<file path="src/rtl/logs_tick_scheduler.sv">
// -----------------------------------------------------------------------------
// logs_tick_scheduler
//
// Multi-channel tick scheduler. Each of NCH channels counts base ticks from
// the shared clock divider against its own programmed period and fires either
// periodically or once. Each firing raises a one-cycle ch_tick pulse and a
// pending event. Pending events are handed to a single consumer, one at a
// time, through a round-robin valid/ready port.
//
// Ports:
//   clk        - clock
//   reset_n    - asynchronous reset, active low
//   base_tick  - one-cycle prescaler pulse from the divider
//   cfg_valid  - configuration request
//   cfg_ready  - configuration accept (low on base_tick cycles)
//   cfg_ch     - target channel of the configuration request
//   cfg_op     - 00 stop, 01 start periodic, 10 start one-shot, 11 set period
//   cfg_data   - period value, used by the set-period operation only
//   ch_tick    - one-cycle fire pulse per channel
//   ch_active  - channel running
//   evt_valid  - event available to the consumer
//   evt_ch     - channel of the presented event
//   evt_ready  - consumer accepts the presented event
//   overrun    - sticky: channel fired while its event was still pending
// -----------------------------------------------------------------------------
module logs_tick_scheduler #(
    parameter  int NCH = 4,
    parameter  int PW  = 8,
    localparam int CW  = $clog2(NCH)
) (
    input  logic          clk,
    input  logic          reset_n,
    input  logic          base_tick,
    input  logic          cfg_valid,
    output logic          cfg_ready,
    input  logic [CW-1:0] cfg_ch,
    input  logic [1:0]    cfg_op,
    input  logic [PW-1:0] cfg_data,
    output logic [NCH-1:0] ch_tick,
    output logic [NCH-1:0] ch_active,
    output logic          evt_valid,
    output logic [CW-1:0] evt_ch,
    input  logic          evt_ready,
    output logic [NCH-1:0] overrun
);

    localparam logic [1:0]    OP_STOP  = 2'b00;
    localparam logic [1:0]    OP_PER   = 2'b01;
    localparam logic [1:0]    OP_ONE   = 2'b10;
    localparam logic [1:0]    OP_SET   = 2'b11;
    localparam logic [PW-1:0] PER_ZERO = PW'(0);
    localparam logic [PW-1:0] PER_ONE  = PW'(1);
    localparam logic [CW:0]   NCH_W    = (CW+1)'(NCH);

    // Per-channel state
    logic [PW-1:0]  period_r [NCH];
    logic [PW-1:0]  count_r  [NCH];
    logic [NCH-1:0] oneshot_r;
    logic [NCH-1:0] active_r;
    logic [NCH-1:0] pending_r;
    logic [NCH-1:0] overrun_r;
    logic [NCH-1:0] tick_r;

    // Event port state
    logic           evt_valid_r;
    logic [CW-1:0]  evt_ch_r;
    logic [CW-1:0]  ptr_r;

    // Combinational helpers
    logic           cfg_fire_s;
    logic [NCH-1:0] cfg_sel_s;
    logic [NCH-1:0] fire_s;
    logic           grant_hit_s;
    logic           grant_en_s;
    logic [CW-1:0]  grant_idx_s;
    logic [NCH-1:0] grant_oh_s;
    logic [CW-1:0]  ptr_next_s;

    // Config is refused on base_tick cycles so it never races the countdown.
    assign cfg_ready  = ~base_tick;
    assign cfg_fire_s = cfg_valid & ~base_tick;

    assign ch_tick   = tick_r;
    assign ch_active = active_r;
    assign overrun   = overrun_r;
    assign evt_valid = evt_valid_r;
    assign evt_ch    = evt_ch_r;

    // Decode the accepted config target and detect which channels fire now.
    always_comb begin
        cfg_sel_s = '0;
        fire_s    = '0;
        for (int i = 0; i < NCH; i++) begin
            cfg_sel_s[i] = cfg_fire_s && (cfg_ch == CW'(i));
            fire_s[i]    = base_tick && active_r[i] && (count_r[i] == PER_ONE);
        end
    end

    // Round-robin search: first pending bit at or after the pointer, wrapping.
    always_comb begin
        logic [CW:0] idx_v;
        logic        pend_v;
        grant_hit_s = 1'b0;
        grant_idx_s = '0;
        for (int k = 0; k < NCH; k++) begin
            idx_v = {1'b0, ptr_r} + (CW+1)'(k);
            if (idx_v >= NCH_W) begin
                idx_v = idx_v - NCH_W;
            end else begin
                idx_v = idx_v;
            end
            pend_v      = pending_r[idx_v[CW-1:0]] && !grant_hit_s;
            grant_idx_s = pend_v ? idx_v[CW-1:0] : grant_idx_s;
            grant_hit_s = grant_hit_s | pend_v;
        end
    end

    // A new grant is only made while the port is idle; derive its one-hot
    // clear mask and the pointer that follows the granted channel.
    always_comb begin
        logic [CW:0] nxt_v;
        grant_en_s = grant_hit_s && !evt_valid_r;
        grant_oh_s = '0;
        for (int i = 0; i < NCH; i++) begin
            grant_oh_s[i] = grant_en_s && (grant_idx_s == CW'(i));
        end
        nxt_v = {1'b0, grant_idx_s} + (CW+1)'(1);
        if (nxt_v >= NCH_W) begin
            nxt_v = nxt_v - NCH_W;
        end else begin
            nxt_v = nxt_v;
        end
        ptr_next_s = nxt_v[CW-1:0];
    end

    // Channel configuration, countdown, firing and pending/overrun tracking.
    always_ff @(posedge clk or negedge reset_n) begin
        if (!reset_n) begin
            for (int i = 0; i < NCH; i++) begin
                period_r[i] <= PER_ZERO;
                count_r[i]  <= PER_ZERO;
            end
            oneshot_r <= '0;
            active_r  <= '0;
            pending_r <= '0;
            overrun_r <= '0;
            tick_r    <= '0;
        end else begin
            tick_r <= fire_s;
            for (int i = 0; i < NCH; i++) begin
                // Config and firing are mutually exclusive: firing needs
                // base_tick, config needs its absence.
                if (cfg_sel_s[i]) begin
                    case (cfg_op)
                        OP_SET: begin
                            period_r[i] <= cfg_data;
                        end
                        OP_PER, OP_ONE: begin
                            // A zero period cannot count; such a start is dropped.
                            if (period_r[i] != PER_ZERO) begin
                                count_r[i]   <= period_r[i];
                                oneshot_r[i] <= (cfg_op == OP_ONE);
                                active_r[i]  <= 1'b1;
                                overrun_r[i] <= 1'b0;
                            end
                        end
                        OP_STOP: begin
                            active_r[i] <= 1'b0;
                        end
                        default: begin
                            active_r[i] <= active_r[i];
                        end
                    endcase
                end else if (fire_s[i]) begin
                    if (oneshot_r[i]) begin
                        active_r[i] <= 1'b0;
                    end else begin
                        count_r[i] <= period_r[i];
                    end
                    if (pending_r[i]) begin
                        overrun_r[i] <= 1'b1;
                    end
                end else if (base_tick && active_r[i]) begin
                    count_r[i] <= count_r[i] - PER_ONE;
                end
                // A fire in the same cycle as the grant re-arms the bit.
                pending_r[i] <= fire_s[i] | (pending_r[i] & ~grant_oh_s[i]);
            end
        end
    end

    // Event presentation: grant when idle, hold until the consumer accepts.
    always_ff @(posedge clk or negedge reset_n) begin
        if (!reset_n) begin
            evt_valid_r <= 1'b0;
            evt_ch_r    <= '0;
            ptr_r       <= '0;
        end else if (grant_en_s) begin
            evt_valid_r <= 1'b1;
            evt_ch_r    <= grant_idx_s;
            ptr_r       <= ptr_next_s;
        end else if (evt_valid_r && evt_ready) begin
            evt_valid_r <= 1'b0;
        end
    end

endmodule

</file>
<file path="config.mk">
export PLATFORM = ihp-sg13g2
export DESIGN_NAME = logs_tick_scheduler
export DESIGN_NICKNAME = d
export VERILOG_FILES = /design/src/rtl/logs_tick_scheduler.sv
export SDC_FILE = /design/constraint.sdc
export NUM_CORES = 1
export LEC_CHECK = 0
export ABC_AREA = 0
export ABC_CLOCK_PERIOD_IN_PS = 4100
export BUFFER_PORTS_ARGS = -buffer_cell sg13g2_buf_1
export CORE_UTILIZATION = 50
export CTS_CLUSTER_DIAMETER = 150
export DETAILED_ROUTE_END_ITERATION = 16
export MAX_ROUTING_LAYER = Metal4
export PLACE_DENSITY = 0.7
export SKIP_LAST_GASP = 1
export SLEW_MARGIN = 40
export SYNTH_ARGS = -nofsm -noshare
export SYNTH_HDL_FRONTEND = slang
export SYNTH_SLANG_ARGS = --single-unit
</file>
<file path="constraint.sdc">
create_clock -name clk -period 4.1 [get_ports clk]
set_clock_uncertainty 0.2 [all_clocks]
set_input_delay 1.025 -clock clk [delete_from_list [all_inputs] [get_ports clk]]
set_output_delay 1.025 -clock clk [all_outputs]
set_load 0.02 [all_outputs]
</file>
# [Yosys cells after proc, flatten, opt, wreduce, memory -nomap -nowiden]
# Index checks and enable logic that the tools add are counted.
[classes] add_sub_neg=13 multipliers=0 n_div=0 n_lt_le_gt_ge=9 eq_ne=33 shifts=0 muxes=83 bitwise_logic=17 reduce_logical=70
[ops] operator="8-bit two-way mux" count=24
[ops] operator="4-bit AND reduction" count=12
[ops] operator="1-bit two-way mux" count=42
[ops] operator="8-bit by 1-bit == test with 1-bit output, second input constant" count=4
[ops] operator="8-bit nonzero test" count=4
[ops] operator="8-bit by 1-bit subtractor with 8-bit output, second input constant" count=4
[ops] operator="2-bit nonzero test" count=13
[ops] operator="3-bit inequality test, second input constant" count=8
[ops] operator="1-bit logical AND" count=21
[ops] operator="2-bit two-way mux" count=9
[ops] operator="2-bit by 1-bit inequality test with 1-bit output, second input constant" count=8
[ops] operator="2-bit == test, second input constant" count=6
[ops] operator="3-bit >= comparator, second input constant" count=4
[ops] operator="2-bit by 3-bit < comparator with 1-bit output, second input constant" count=4
[ops] operator="3-bit by 1-bit inequality test with 1-bit output, second input constant" count=4
[ops] operator="3-bit AND reduction" count=4
[ops] operator="3-bit nonzero test" count=4
[ops] operator="2-bit by 1-bit subtractor with 2-bit output, second input constant" count=5
[ops] operator="1-bit binary-select mux with 2-bit select" count=4
[ops] operator="1-bit one-hot mux with 2 select lines" count=4
[ops] operator="2-bit AND reduction" count=4
[ops] operator="1-bit OR" count=7
[ops] operator="2-bit by 1-bit adder with 3-bit output, second input constant" count=2
[ops] operator="2-bit by 2-bit adder with 3-bit output, second input constant" count=2
[ops] operator="other kinds (7)" count=22
[word_totals] reg_bits=89 latchBits=0 ramBits=0 romBits=0 output_inout_bits=16 wordCells=250 n_memories=0

# [Longest topological paths before layout]
# Gate-level depths: netlist of run 1.
[depth] depth_word=18 depth_mapped=9 mapped_depth_nobuf=5

# [Worst setup path after synthesis of run 1]
# No wires, ideal clock.
[synth_path] kind="input-to-output" startpoint="input port base_tick" endpoint="output port cfg_ready" arrival_ps=1176 required_time_ps=2875 slack_ps=1699 stages=2 path_cell_list="buf_4 inv_1"
[synth_between] elab_chain_cells=1
[synth_rtl] item="start: declaration" line="33" source="input logic base_tick,"
[synth_rtl] item="1-bit inverter" line="80" source="assign cfg_ready = ~base_tick;"
[synth_rtl] item="end: declaration" line="35" source="output logic cfg_ready,"
# No other way between the ends.

# [Worst setup path in the final report of run 1]
# Ends and elaborated chain as after synthesis.

==> results.txt, run 1 <==
Failing checks: max-fanout violations
Hold Violations, Final: 0
Measured slew at the worst slew-check pin: 0.456 ns
CP cell instances: buf_1 -> inv_1 -> buf_1
Syn_area_per_cell: 18.0 µm²
CTS tree: done
Die W: 166 µm
Share of cells above drive strength 1: 4.91%
GP Congestion: 0.615
Critical path buffers and inverters: 3
Crit path time final: 2.62 ns
# Taps: 0
Total Wirelength: 15.0 mm
Clock transition at path regs: 0.03 ns
Final TNS setup: 0 ns
# diodes: 0
Max Cap Viol: 0
Most used cell, CP: buf_1
Leakage: 535 nW
Distinct cells, synth: 32
Number of synthesized register bits: 89
Vias in the first global route: 3,724
Clk buf depth: 2
Initial antenna violation count: 0
Hpwl dp: 11.3 mm
Global-route wire length before repair: 24.4 mm
Synth Instances: 476
Area grow syn2layout: 4.31%
Post-Place Setup Slack: 1.37 ns
Die ar.: 0.0276 mm²
DR pass1 iterations: 5
Initial DRC Count: 340
Buffers added on ports: 32
Final Non-Filler Cells: 529
Power per cell area: 307 mW/mm²
Min-delay worst type: flip-flop to flip-flop
I/O pins: 33
CTS Buf Count: 17
Arrival @ worst endpoint: 1.39 ns
Height of the die: 166 µm
Final worst setup slack: 1.48 ns
Overall routing resource usage: 10.5%
RSZ-0062 raised after global routing: false
Clk sinks: 89
Worst Path Max Fanout: 8
Critical Path End Type: output pin
WS Path Type: input port to output pin
Synth Cell Area: 0.00858 mm²
Nets@finish: 541
Drt drc: 0
Routed via count: 3,704
Clock root cell: buf_4
Placed cell count: 505
Hold WS: 0.0865 ns
Ys flop type: dfrbpq_1
Post-CTS setup buffer count: 0
# rows: 34
Crit path required time: 2.87 ns
Yosys warning total: 1
Resize count post-CTS: 0
Finished Core Util: 53.3%
Global route overflow: 0
Antenna Nets Post-Route: 0
Critical path's slowest cell: buf_1
Max-fanout violation count: 1
Core Footprint: 0.0168 mm²
Max transition margin: 81.8%
Wire per inst: 28.3 µm
Period utilization: 63.8%
Status: finished, violations left
H-tree depth: 4
CP delay by family, top: buffers and inverters
Initial Util: 51.1%
Via/cell ratio: 7.00
Clock latency on the worst-skew pair: 0.34 ns
Final Max Slew Viols: 0
Register area share after synthesis: 50.8%
Final setup viols: 0
Largest net degree at the start of global routing: 17
Worst path max stage delay: 0.16 ns
Crit path launch type: input port
Max Clock Freq: 0.382 GHz
Worst vdd ir: 2.00 mV
Net Count, Synth: 493
Cts hold-fix bufs: 0
## final cells by class
cell class,count,area [µm²]
fill,922,7830
sequential,89,4360
multi-input combinational,346,3670
timing repair buffer,62,450
clock buffer,17,392
inverter,8,43.5
clock inverter,7,38.1
## synth_stat cells, types with 12 or more instances
| master | count | area, µm² |
|---|---|---|
| a21o_1 | 22 | 279 |
| a21oi_1 | 21 | 191 |
| a22oi_1 | 22 | 239 |
| and2_1 | 17 | 154 |
| buf_2 | 15 | 136 |
| dfrbpq_1 | 89 | 4360 |
| mux2_1 | 34 | 617 |
| nand2_1 | 20 | 145 |
| nand2b_1 | 12 | 109 |
| nand3_1 | 12 | 109 |
| nor2_1 | 46 | 334 |
| nor3_1 | 18 | 163 |
| nor4_1 | 14 | 152 |
| o21ai_1 | 57 | 517 |
## kinds of logic (layout without fill, tap and decap cells)
family | Yosys count | in the layout | synth area share, %
flops | 89 | 89 | 50.8
simple gates | 181 | 181 | 19.7
mux | 34 | 34 | 7.19
compound gates | 129 | 129 | 15.5
buf+inv | 41 | 94 | 6.45
xor+xnor | 2 | 2 | 0.338
## metrics by stage
stage	total power [mW]	area [µm²]
floorplan	2.12	8580
global placement	2.21	8520
detailed placement	2.23	8520
CTS	2.75	8950
global route	2.88	8950
finish	2.74	8950
## path summary, 6_finish.rpt
check | slack (ns) | cells after the start | start | to
worst min-delay path | 0.09 | 2 | overrun[3] | overrun[3]
worst max register to register | 2.42 | 7 | count_r[20] | count_r[21]
worst min register to register | 0.09 | 2 | overrun[3] | overrun[3]
max in group asynchronous | 2.22 | 4 | reset_n | ptr_r[0]
min in group asynchronous | 0.72 | 1 | reset_n | count_r[6]
worst max-delay path | 1.48 | 3 | base_tick | cfg_ready
## placed cells by master, fill, tap and decap left out, types with 15 or more instances in the layout
cell       n
nor2_1    46
nor3_1    18
dfrbpq_1  89
a21o_1    22
buf_1     62
buf_8     16
inv_1     15
a21oi_1   21
and2_1    17
a22oi_1   22
nand2_1   20
o21ai_1   57
mux2_1    34
## flip-flops by register name, summed over array words and instances, names as in the netlist
signal	cells
period_r	32
evt_valid	1
evt_ch	2
count_r	32
pending_r	4
ptr_r	2
overrun	4
ch_active	4
ch_tick	4
oneshot_r	4
## worst min-delay path, cell delays in order (launching register included)
cell,delay [ns]
dfrbpq_1,0.17
a21oi_1,0.05
nor2_1,0.03
## report_power, final
| part | switching, mW | internal, mW |
|---|---|---|
| Clock | 0.217 | 0.299 |
| Sequential | 0.172 | 1.51 |
| Combinational | 0.299 | 0.247 |
## routing by layer
metal | track usage [%] | up-vias | wire [µm]
Metal2 | 19.1 | 1737 | 7840
Metal4 | 0.197 | 0 | 424
Metal3 | 11.9 | 82 | 6720
Metal1 | - | 1885 | -
Metal5 | - | - | 0
Power figures use the tool's default switching activity.
==> inputs of run 2 (changes only) <==
--- a/config.mk
+++ b/config.mk
@@ -5,14 +5,14 @@
 export SDC_FILE = /design/constraint.sdc
 export NUM_CORES = 1
 export LEC_CHECK = 0
-export ABC_AREA = 0
-export ABC_CLOCK_PERIOD_IN_PS = 4100
+export ABC_AREA = 1
+export ABC_CLOCK_PERIOD_IN_PS = 2340
 export BUFFER_PORTS_ARGS = -buffer_cell sg13g2_buf_1
 export CORE_UTILIZATION = 50
 export CTS_CLUSTER_DIAMETER = 150
 export DETAILED_ROUTE_END_ITERATION = 16
 export MAX_ROUTING_LAYER = Metal4
-export PLACE_DENSITY = 0.7
+export PLACE_DENSITY = 0.72
 export SKIP_LAST_GASP = 1
 export SLEW_MARGIN = 40
 export SYNTH_ARGS = -nofsm -noshare
==> constraint.sdc (replaced) <==
create_clock -name clk -period 2.34 [get_ports clk]
set_clock_uncertainty 0.2 [all_clocks]
set_input_delay 0.585 -clock clk [delete_from_list [all_inputs] [get_ports clk]]
set_output_delay 0.585 -clock clk [all_outputs]
set_load 0.02 [all_outputs]
==> results.txt, run 2 <==
Status: finished, violations left (unchanged)
Failing checks: max-fanout violations (unchanged)
Most frequent cells in the layout: 123 x nand2_1, 89 x dfrbpq_1, 87 x inv_1 (was 89 x dfrbpq_1, 62 x buf_1, 57 x o21ai_1)
Resize count post-CTS: 0 (unchanged)
Arrival @ worst endpoint: 1.81 ns (was 1.39 ns)
Commonest non-fill, non-tap cell in the layout: nand2_1 (was dfrbpq_1)
Global-route wire length before repair: 25.6 mm (was 24.4 mm)
Synth top area share: 49.5% (was 50.8%)
Yosys warning total: 1 (unchanged)
# rows: 34 (unchanged)
Clock transition at path regs: 0.04 ns (was 0.03 ns)
Leakage: 505 nW (was 535 nW)
Critical path's slowest cell: nand2b_2 (was buf_1)
Via/cell ratio: 5.89 (was 7.00)
Final Max Slew Viols: 0 (unchanged)
Overall routing resource usage: 10.9% (was 10.5%)
Measured slew at the worst slew-check pin: 0.296 ns (was 0.456 ns)
Clk sinks: 89 (unchanged)
Count leader, synth: nand2_1 (was dfrbpq_1)
Die W: 168 µm (was 166 µm)
Crit path required time: 2.36 ns (was 2.87 ns)
Synth Instances: 614 (was 476)
Period utilization: 76.6%
# Taps: 0 (unchanged)
Core Footprint: 0.0170 mm² (was 0.0168 mm²)
Most frequent cells after synthesis: 123 x nand2_1, 89 x dfrbpq_1, 80 x inv_1 (was 89 x dfrbpq_1, 57 x o21ai_1, 46 x nor2_1)
RSZ-0062 raised after global routing: false (unchanged)
Routed via count: 4,083 (was 3,704)
Max Cap Viol: 0 (unchanged)
Ys flop type: dfrbpq_1 (unchanged)
Hpwl dp: 12.1 mm (was 11.3 mm)
Fill cells: 970 (was 922)
Clock root cell: buf_4 (unchanged)
I/O pins: 33 (unchanged)
Wire per inst: 22.1 µm (was 28.3 µm)
Worst path max stage delay: 0.23 ns (was 0.16 ns)
Area grow syn2layout: 8.01% (was 4.31%)
Syn_area_per_cell: 14.3 µm² (was 18.0 µm²)
Drt drc: 0 (unchanged)
Total chip power: 5.14 mW (was 2.74 mW)
Hold Violations, Final: 0 (unchanged)
Initial DRC Count: 246 (was 340)
Nets@finish: 705 (was 541)
Initial Util: 51.9% (was 51.1%)
Placement Cell Area: 0.00908 mm² (was 0.00852 mm²)
CP delay by family, top: simple AND/OR/NAND/NOR gates (was buffers and inverters)
Max Clock Freq: 0.558 GHz
Die ar.: 0.0281 mm² (was 0.0276 mm²)
Worst vdd ir: 3.84 mV (was 2.00 mV)
Cells taking the most area after synthesis: dfrbpq_1 50%, nand2_1 10%, nor2_1 6.5% (was dfrbpq_1 51%, mux2_1 7.2%, o21ai_1 6.0%)
CP cell instances: buf_1 -> inv_4 -> nand3_1 -> nand2b_2 -> nor2b_2 -> nand3_1 -> nand2b_2 -> buf_1 -> nor2_1 -> a21oi_1 (was buf_1 -> inv_1 -> buf_1)
Post-CTS setup buffer count: 0 (unchanged)
Largest net degree at the start of global routing: 17 (unchanged)
Antenna Nets Post-Route: 0 (unchanged)
Total Wirelength: 15.3 mm (was 15.0 mm)
Critical Path End Type: flip-flop (was output pin)
CTS Buf Count: 17 (unchanged)
Worst Path Max Fanout: 8 (unchanged)
H-tree depth: 4 (unchanged)
Final setup viols: 0 (unchanged)
Register area share after synthesis: 49.5% (was 50.8%)
Number of synthesized register bits: 89 (unchanged)
Synth Cell Area: 0.00881 mm² (was 0.00858 mm²)
Buffers added on ports: 32 (unchanged)
GP Congestion: 0.604 (was 0.615)
# diodes: 0 (unchanged)
Net Count, Synth: 631 (was 493)
Clk buf depth: 2 (unchanged)
Vias in the first global route: 4,120 (was 3,724)
Max-fanout violation count: 1 (unchanged)
Cell taking the most area after synthesis: dfrbpq_1 (unchanged)
Min-delay worst type: flip-flop to flip-flop (unchanged)
Global route overflow: 0 (unchanged)
DR pass1 iterations: 4 (was 5)
Power per cell area: 540 mW/mm² (was 307 mW/mm²)
Initial antenna violation count: 0 (unchanged)
Cts hold-fix bufs: 0 (unchanged)
Max transition margin: 88.2% (was 81.8%)
Crit path time final: 1.79 ns
Finished Core Util: 56.1% (was 53.3%)
WS Path Type: input port to flip-flop (was input port to output pin)
CTS tree: done (unchanged)
Share of cells above drive strength 1: 7.07% (was 4.91%)
Crit path launch type: input port (unchanged)
Height of the die: 168 µm (was 166 µm)
Critical path buffers and inverters: 3 (unchanged)
Final TNS setup: 0 ns (unchanged)
Final Cell Area: 0.00951 mm² (was 0.00895 mm²)
Distinct cells, synth: 34 (was 32)
Top Registers: count_r x32, period_r x32 (unchanged)
Clock latency on the worst-skew pair: 0.34 ns (about the same)
==> run 2: cell count changes in the layout (fill, tap and decap cells not counted), moves of 18 or more <==
cell / change
inv_1: +72
a21oi_1: +37
a21o_1: -18
mux2_1: -31
nor2_1: +33
nand2_1: +103
==> run 2: worst paths after layout <==
path / end / start / slack (ns) / cells past startpoint
max reg2reg: pending_r[2] / ptr_r[0] / 0.66 / 9
max in group asynchronous: evt_valid / reset_n / 1.06 / 3
min in group asynchronous: period_r[7] / reset_n / 0.37 / 1
min reg2reg: overrun[0] / overrun[0] / 0.1 / 2
min: overrun[0] / overrun[0] / 0.1 / 2
max: count_r[7] / base_tick / 0.55 / 10
==> run 2: logic make-up after synthesis <==
logic type / count (synthesis) / share of synthesized area (%)
and+or+nand+nor: 279 / 25.7
AOI/OAI and AO/OA: 127 / 13.7
buffers and inverters: 103 / 8.43
DFF: 89 / 49.5
xor gates and xnor gates: 13 / 2.14
muxes: 3 / 0.618
==> run 2: metrics by stage <==
stage               hold WS (ns)  cells  worst slack, ns
floorplan                 0.0679    614            0.651
global placement          0.0825    669            0.307
detailed placement        0.0838    669            0.226
CTS                       0.0942    693            0.579
global route               0.117    693            0.432
finish                    0.0965    693            0.547
==> run 2: worst reg2reg max path, stage delays in order, from the launching register on <==
cell      delay [ns]
dfrbpq_1        0.31
buf_1           0.21
nand2_1         0.07
nand2_1         0.07
nor2_2          0.06
a21oi_1         0.20
buf_1           0.18
nand3_1         0.13
nand2_1         0.07
nand2_1         0.06
==> run 2: area by class of cell <==
| cell class | count | area [µm²] | share of cell area, % |
|---|---|---|---|
| clock buffer | 17 | 392 | 4.12 |
| clock inverter | 7 | 38.1 | 0.401 |
| inverter | 85 | 486 | 5.11 |
| multi-input combinational | 422 | 3710 | 38.9 |
| sequential | 89 | 4360 | 45.8 |
| timing repair buffer | 73 | 532 | 5.59 |
==> run 2: report_power, final <==
part	switching, mW	internal [mW]
clock network	0.377	0.525
registers	0.263	2.70
logic	0.744	0.531
==> run 2: per-layer routing <==
layer / vias up / global-route usage (%) / wire (µm)
Metal1: 2197 / - / -
Metal2: 1818 / 20.6 / 8550
Metal4: 0 / 0.0810 / 335
Metal5: - / - / 0
Metal3: 68 / 11.7 / 6460
==> inputs of run 3 (changes only) <==
--- a/config.mk
+++ b/config.mk
@@ -5,14 +5,14 @@
 export SDC_FILE = /design/constraint.sdc
 export NUM_CORES = 1
 export LEC_CHECK = 0
-export ABC_AREA = 1
-export ABC_CLOCK_PERIOD_IN_PS = 2340
+export ABC_AREA = 0
+export ABC_CLOCK_PERIOD_IN_PS = 1510
 export BUFFER_PORTS_ARGS = -buffer_cell sg13g2_buf_1
 export CORE_UTILIZATION = 50
 export CTS_CLUSTER_DIAMETER = 150
 export DETAILED_ROUTE_END_ITERATION = 16
 export MAX_ROUTING_LAYER = Metal4
-export PLACE_DENSITY = 0.72
+export PLACE_DENSITY = 0.73
 export SKIP_LAST_GASP = 1
 export SLEW_MARGIN = 40
 export SYNTH_ARGS = -nofsm -noshare
==> constraint.sdc (replaced) <==
create_clock -name clk -period 1.51 [get_ports clk]
set_clock_uncertainty 0.2 [all_clocks]
set_input_delay 0.3775 -clock clk [delete_from_list [all_inputs] [get_ports clk]]
set_output_delay 0.3775 -clock clk [all_outputs]
set_load 0.02 [all_outputs]
==> results.txt, run 3 (same netlist as run 1, synthesis figures left out) <==
Top Registers: count_r x32, period_r x32 (unchanged)
Worst Path Max Fanout: 6 (was 8)
Internal: 5.69 mW (was 3.76 mW)
Critical Path End Type: flip-flop (unchanged)
Antenna Nets Post-Route: 0 (unchanged)
Switching share of power: 25.3% (was 26.9%)
Clock latency on the worst-skew pair: 0.35 ns (was 0.34 ns)
WHS Endpoint: overrun[2] (was overrun[0])
Hold_sp: overrun[2] (was overrun[0])
Min-delay worst type: flip-flop to flip-flop (unchanged)
# rows: 34 (unchanged)
Sequential group share of total power: 59.6% (was 57.6%)
Initial DRC Count: 311 (was 246)
Worst vdd ir: 5.52 mV (was 3.84 mV)
Max-fanout violation count: 1 (unchanged)
Area grow syn2layout: 11.8% (was 8.01%)
Max Cap Viol: 0 (unchanged)
Height of the die: 166 µm (was 168 µm)
Via/cell ratio: 6.71 (was 5.89)
Arrival @ worst endpoint: 1.47 ns (was 1.81 ns)
WS Path Type: flip-flop to flip-flop (was input port to flip-flop)
Worst path max stage delay: 0.22 ns (was 0.23 ns)
Comb power frac: 21.9% (was 24.8%)
Clk network pwr share: 18.5% (was 17.6%)
Overall routing resource usage: 10.9% (about the same)
Total Wirelength: 15.5 mm (was 15.3 mm)
Metal3 usage: 11.8% (was 11.7%)
Power per cell area: 793 mW/mm² (was 540 mW/mm²)
Commonest non-fill, non-tap cell in the layout: buf_1 (was nand2_1)
CTS tree: done (unchanged)
DR pass1 iterations: 4 (unchanged)
Clock root cell: buf_4 (unchanged)
Crit path launch type: flip-flop (was input port)
Hold Violations, Final: 0 (unchanged)
# diodes: 0 (unchanged)
Final Cell Area: 0.00959 mm² (was 0.00951 mm²)
Worst R2R End: count_r[0] (was pending_r[2])
Hpwl dp: 11.9 mm (was 12.1 mm)
Nets@finish: 603 (was 705)
Clk sinks: 89 (unchanged)
H-tree depth: 4 (unchanged)
Hold path depth: 2 (unchanged)
Crit path required time: 1.54 ns (was 2.36 ns)
Die W: 166 µm (was 168 µm)
Drt drc: 0 (unchanged)
Final Max Slew Viols: 0 (unchanged)
Period utilization: 95.0%
RSZ-0062 raised after global routing: false (unchanged)
Max transition margin: 89.3% (was 88.2%)
Leakage: 508 nW (was 505 nW)
Metal4 Use GR: 0.0986% (was 0.0810%)
I/O pins: 33 (unchanged)
Die ar.: 0.0276 mm² (was 0.0281 mm²)
Initial antenna violation count: 0 (unchanged)
Worst reg2reg startpoint: count_r[4] (was ptr_r[0])
Most used cell, CP: a21o_1
FF-to-FF setup slack: 0.08 ns (was 0.66 ns)
Placement Cell Area: 0.00914 mm² (was 0.00908 mm²)
Core Footprint: 0.0168 mm² (was 0.0170 mm²)
Failing checks: max-fanout violations (unchanged)
Most crowded layer after global routing: Metal2 (unchanged)
Crit path time final: 1.43 ns
Global-route wire length before repair: 25.0 mm (was 25.6 mm)
Final TNS setup: 0 ns (unchanged)
Initial Util: 51.1% (was 51.9%)
Metal2 GRT Util: 20.4% (was 20.6%)
Net Sw Power: 1.92 mW (was 1.38 mW)
Critical path's slowest cell: dfrbpq_1 (was nand2b_2)
CTS Buf Count: 17 (unchanged)
Worst R2R Path Depth: 6 (was 9)
Clk buf depth: 2 (unchanged)
CP cell instances: nor4_2 -> buf_1 -> and4_1 -> nand2b_1 -> a21o_1 -> a21o_1 (was buf_1 -> inv_4 -> nand3_1 -> nand2b_2 -> nor2b_2 -> nand3_1 -> nand2b_2 -> buf_1 -> nor2_1 -> a21oi_1)
Share of cells above drive strength 1: 8.97% (was 7.07%)
GP Congestion: 0.638 (was 0.604)
Status: finished, violations left (unchanged)
Wire per inst: 26.2 µm (was 22.1 µm)
Routed via count: 3,964 (was 4,083)
Final setup viols: 0 (unchanged)
Most frequent cells in the layout: 97 x buf_1, 89 x dfrbpq_1, 57 x o21ai_1 (was 123 x nand2_1, 89 x dfrbpq_1, 87 x inv_1)
Measured slew at the worst slew-check pin: 0.269 ns (was 0.296 ns)
Clock transition at path regs: 0.04 ns (about the same)
# Taps: 0 (unchanged)
Vias in the first global route: 3,928 (was 4,120)
Buffers added on ports: 32 (unchanged)
Max Clock Freq: 0.697 GHz
Largest net degree at the start of global routing: 17 (unchanged)
Global route overflow: 0 (unchanged)
==> run 3: changes by cell type in the layout (fill, tap and decap cells not counted), moves of 12 or more <==
cell / before / now
nor3_1: 3 / 18
nor2_1: 79 / 46
buf_2: 1 / 14
nand2_1: 123 / 20
o21ai_1: 45 / 57
inv_1: 87 / 15
mux2_1: 3 / 34
a21o_1: 4 / 22
buf_1: 72 / 97
and2_1: 2 / 17
a21oi_1: 58 / 21
==> run 3: worst max-delay path: cells and delay by family (launching register included) <==
family	cells	cell delay, ns
compound gates	2	0.24
simple gates	3	0.54
buf+inv	1	0.13
flops	1	0.22
==> run 3: layer usage <==
metal,share of wire (%),wire length [µm]
Metal2,52,8130
Metal3,44,6780
Metal4,3.8,582
Metal5,0,0
==> run 3: layout make-up <==
class	instances	area (µm²)
clock buffer	17	392
fill	875	7190
timing repair buffer	124	1090
clock inverter	7	38.1
sequential	89	4360
multi-input combinational	346	3680
inverter	8	43.5
==> run 3: metrics by stage <==
stage / util [%] / setup WS [ns] / hold WS [ns] / total power, mW / instances
final: 57.2 / 0.0762 / 0.0831 / 7.61 / 591
after global routing: 57.2 / 0.00565 / 0.0687 / 8.01 / 591
after detailed placement: 54.5 / -0.188 / 0.0773 / 6.20 / 566
after CTS: 57.1 / 0.0869 / 0.0859 / 7.62 / 591
after global placement: 54.5 / -0.158 / 0.0717 / 6.13 / 566
after floorplan: - / 0.00722 / 0.0709 / 5.76 / 476
==> run 3: power groups by stage <==
stage / combinational, mW / sequential, mW / clock (mW)
finish: 1.66 / 4.54 / 1.41
floorplan: 1.31 / 4.45 / 0
global placement: 1.59 / 4.54 / 0
CTS: 1.65 / 4.53 / 1.44
detailed placement: 1.64 / 4.56 / 0
global route: 1.87 / 4.61 / 1.53
==> run 3: worst max-delay path by stage <==
stage | from | to | slack (ns) | cells past startpoint
global route | count_r[3] | count_r[4] | 0.006 | 6
floorplan | cfg_op[0] | count_r[7] | 0.007 | 7
global placement | base_tick | count_r[24] | -0.16 | 7
CTS | base_tick | cfg_ready | 0.09 | 4
detailed placement | base_tick | count_r[5] | -0.19 | 7
finish | count_r[4] | count_r[0] | 0.08 | 6
==> run 3: repair_timing <==
action / CTS / global route
hold endpoints to repair: 1 / 0
setup buffers: 0 / 0
hold buffers: 1 / 0
resized for setup: 0 / 1
endpoints found under the setup margin: 0 / 2
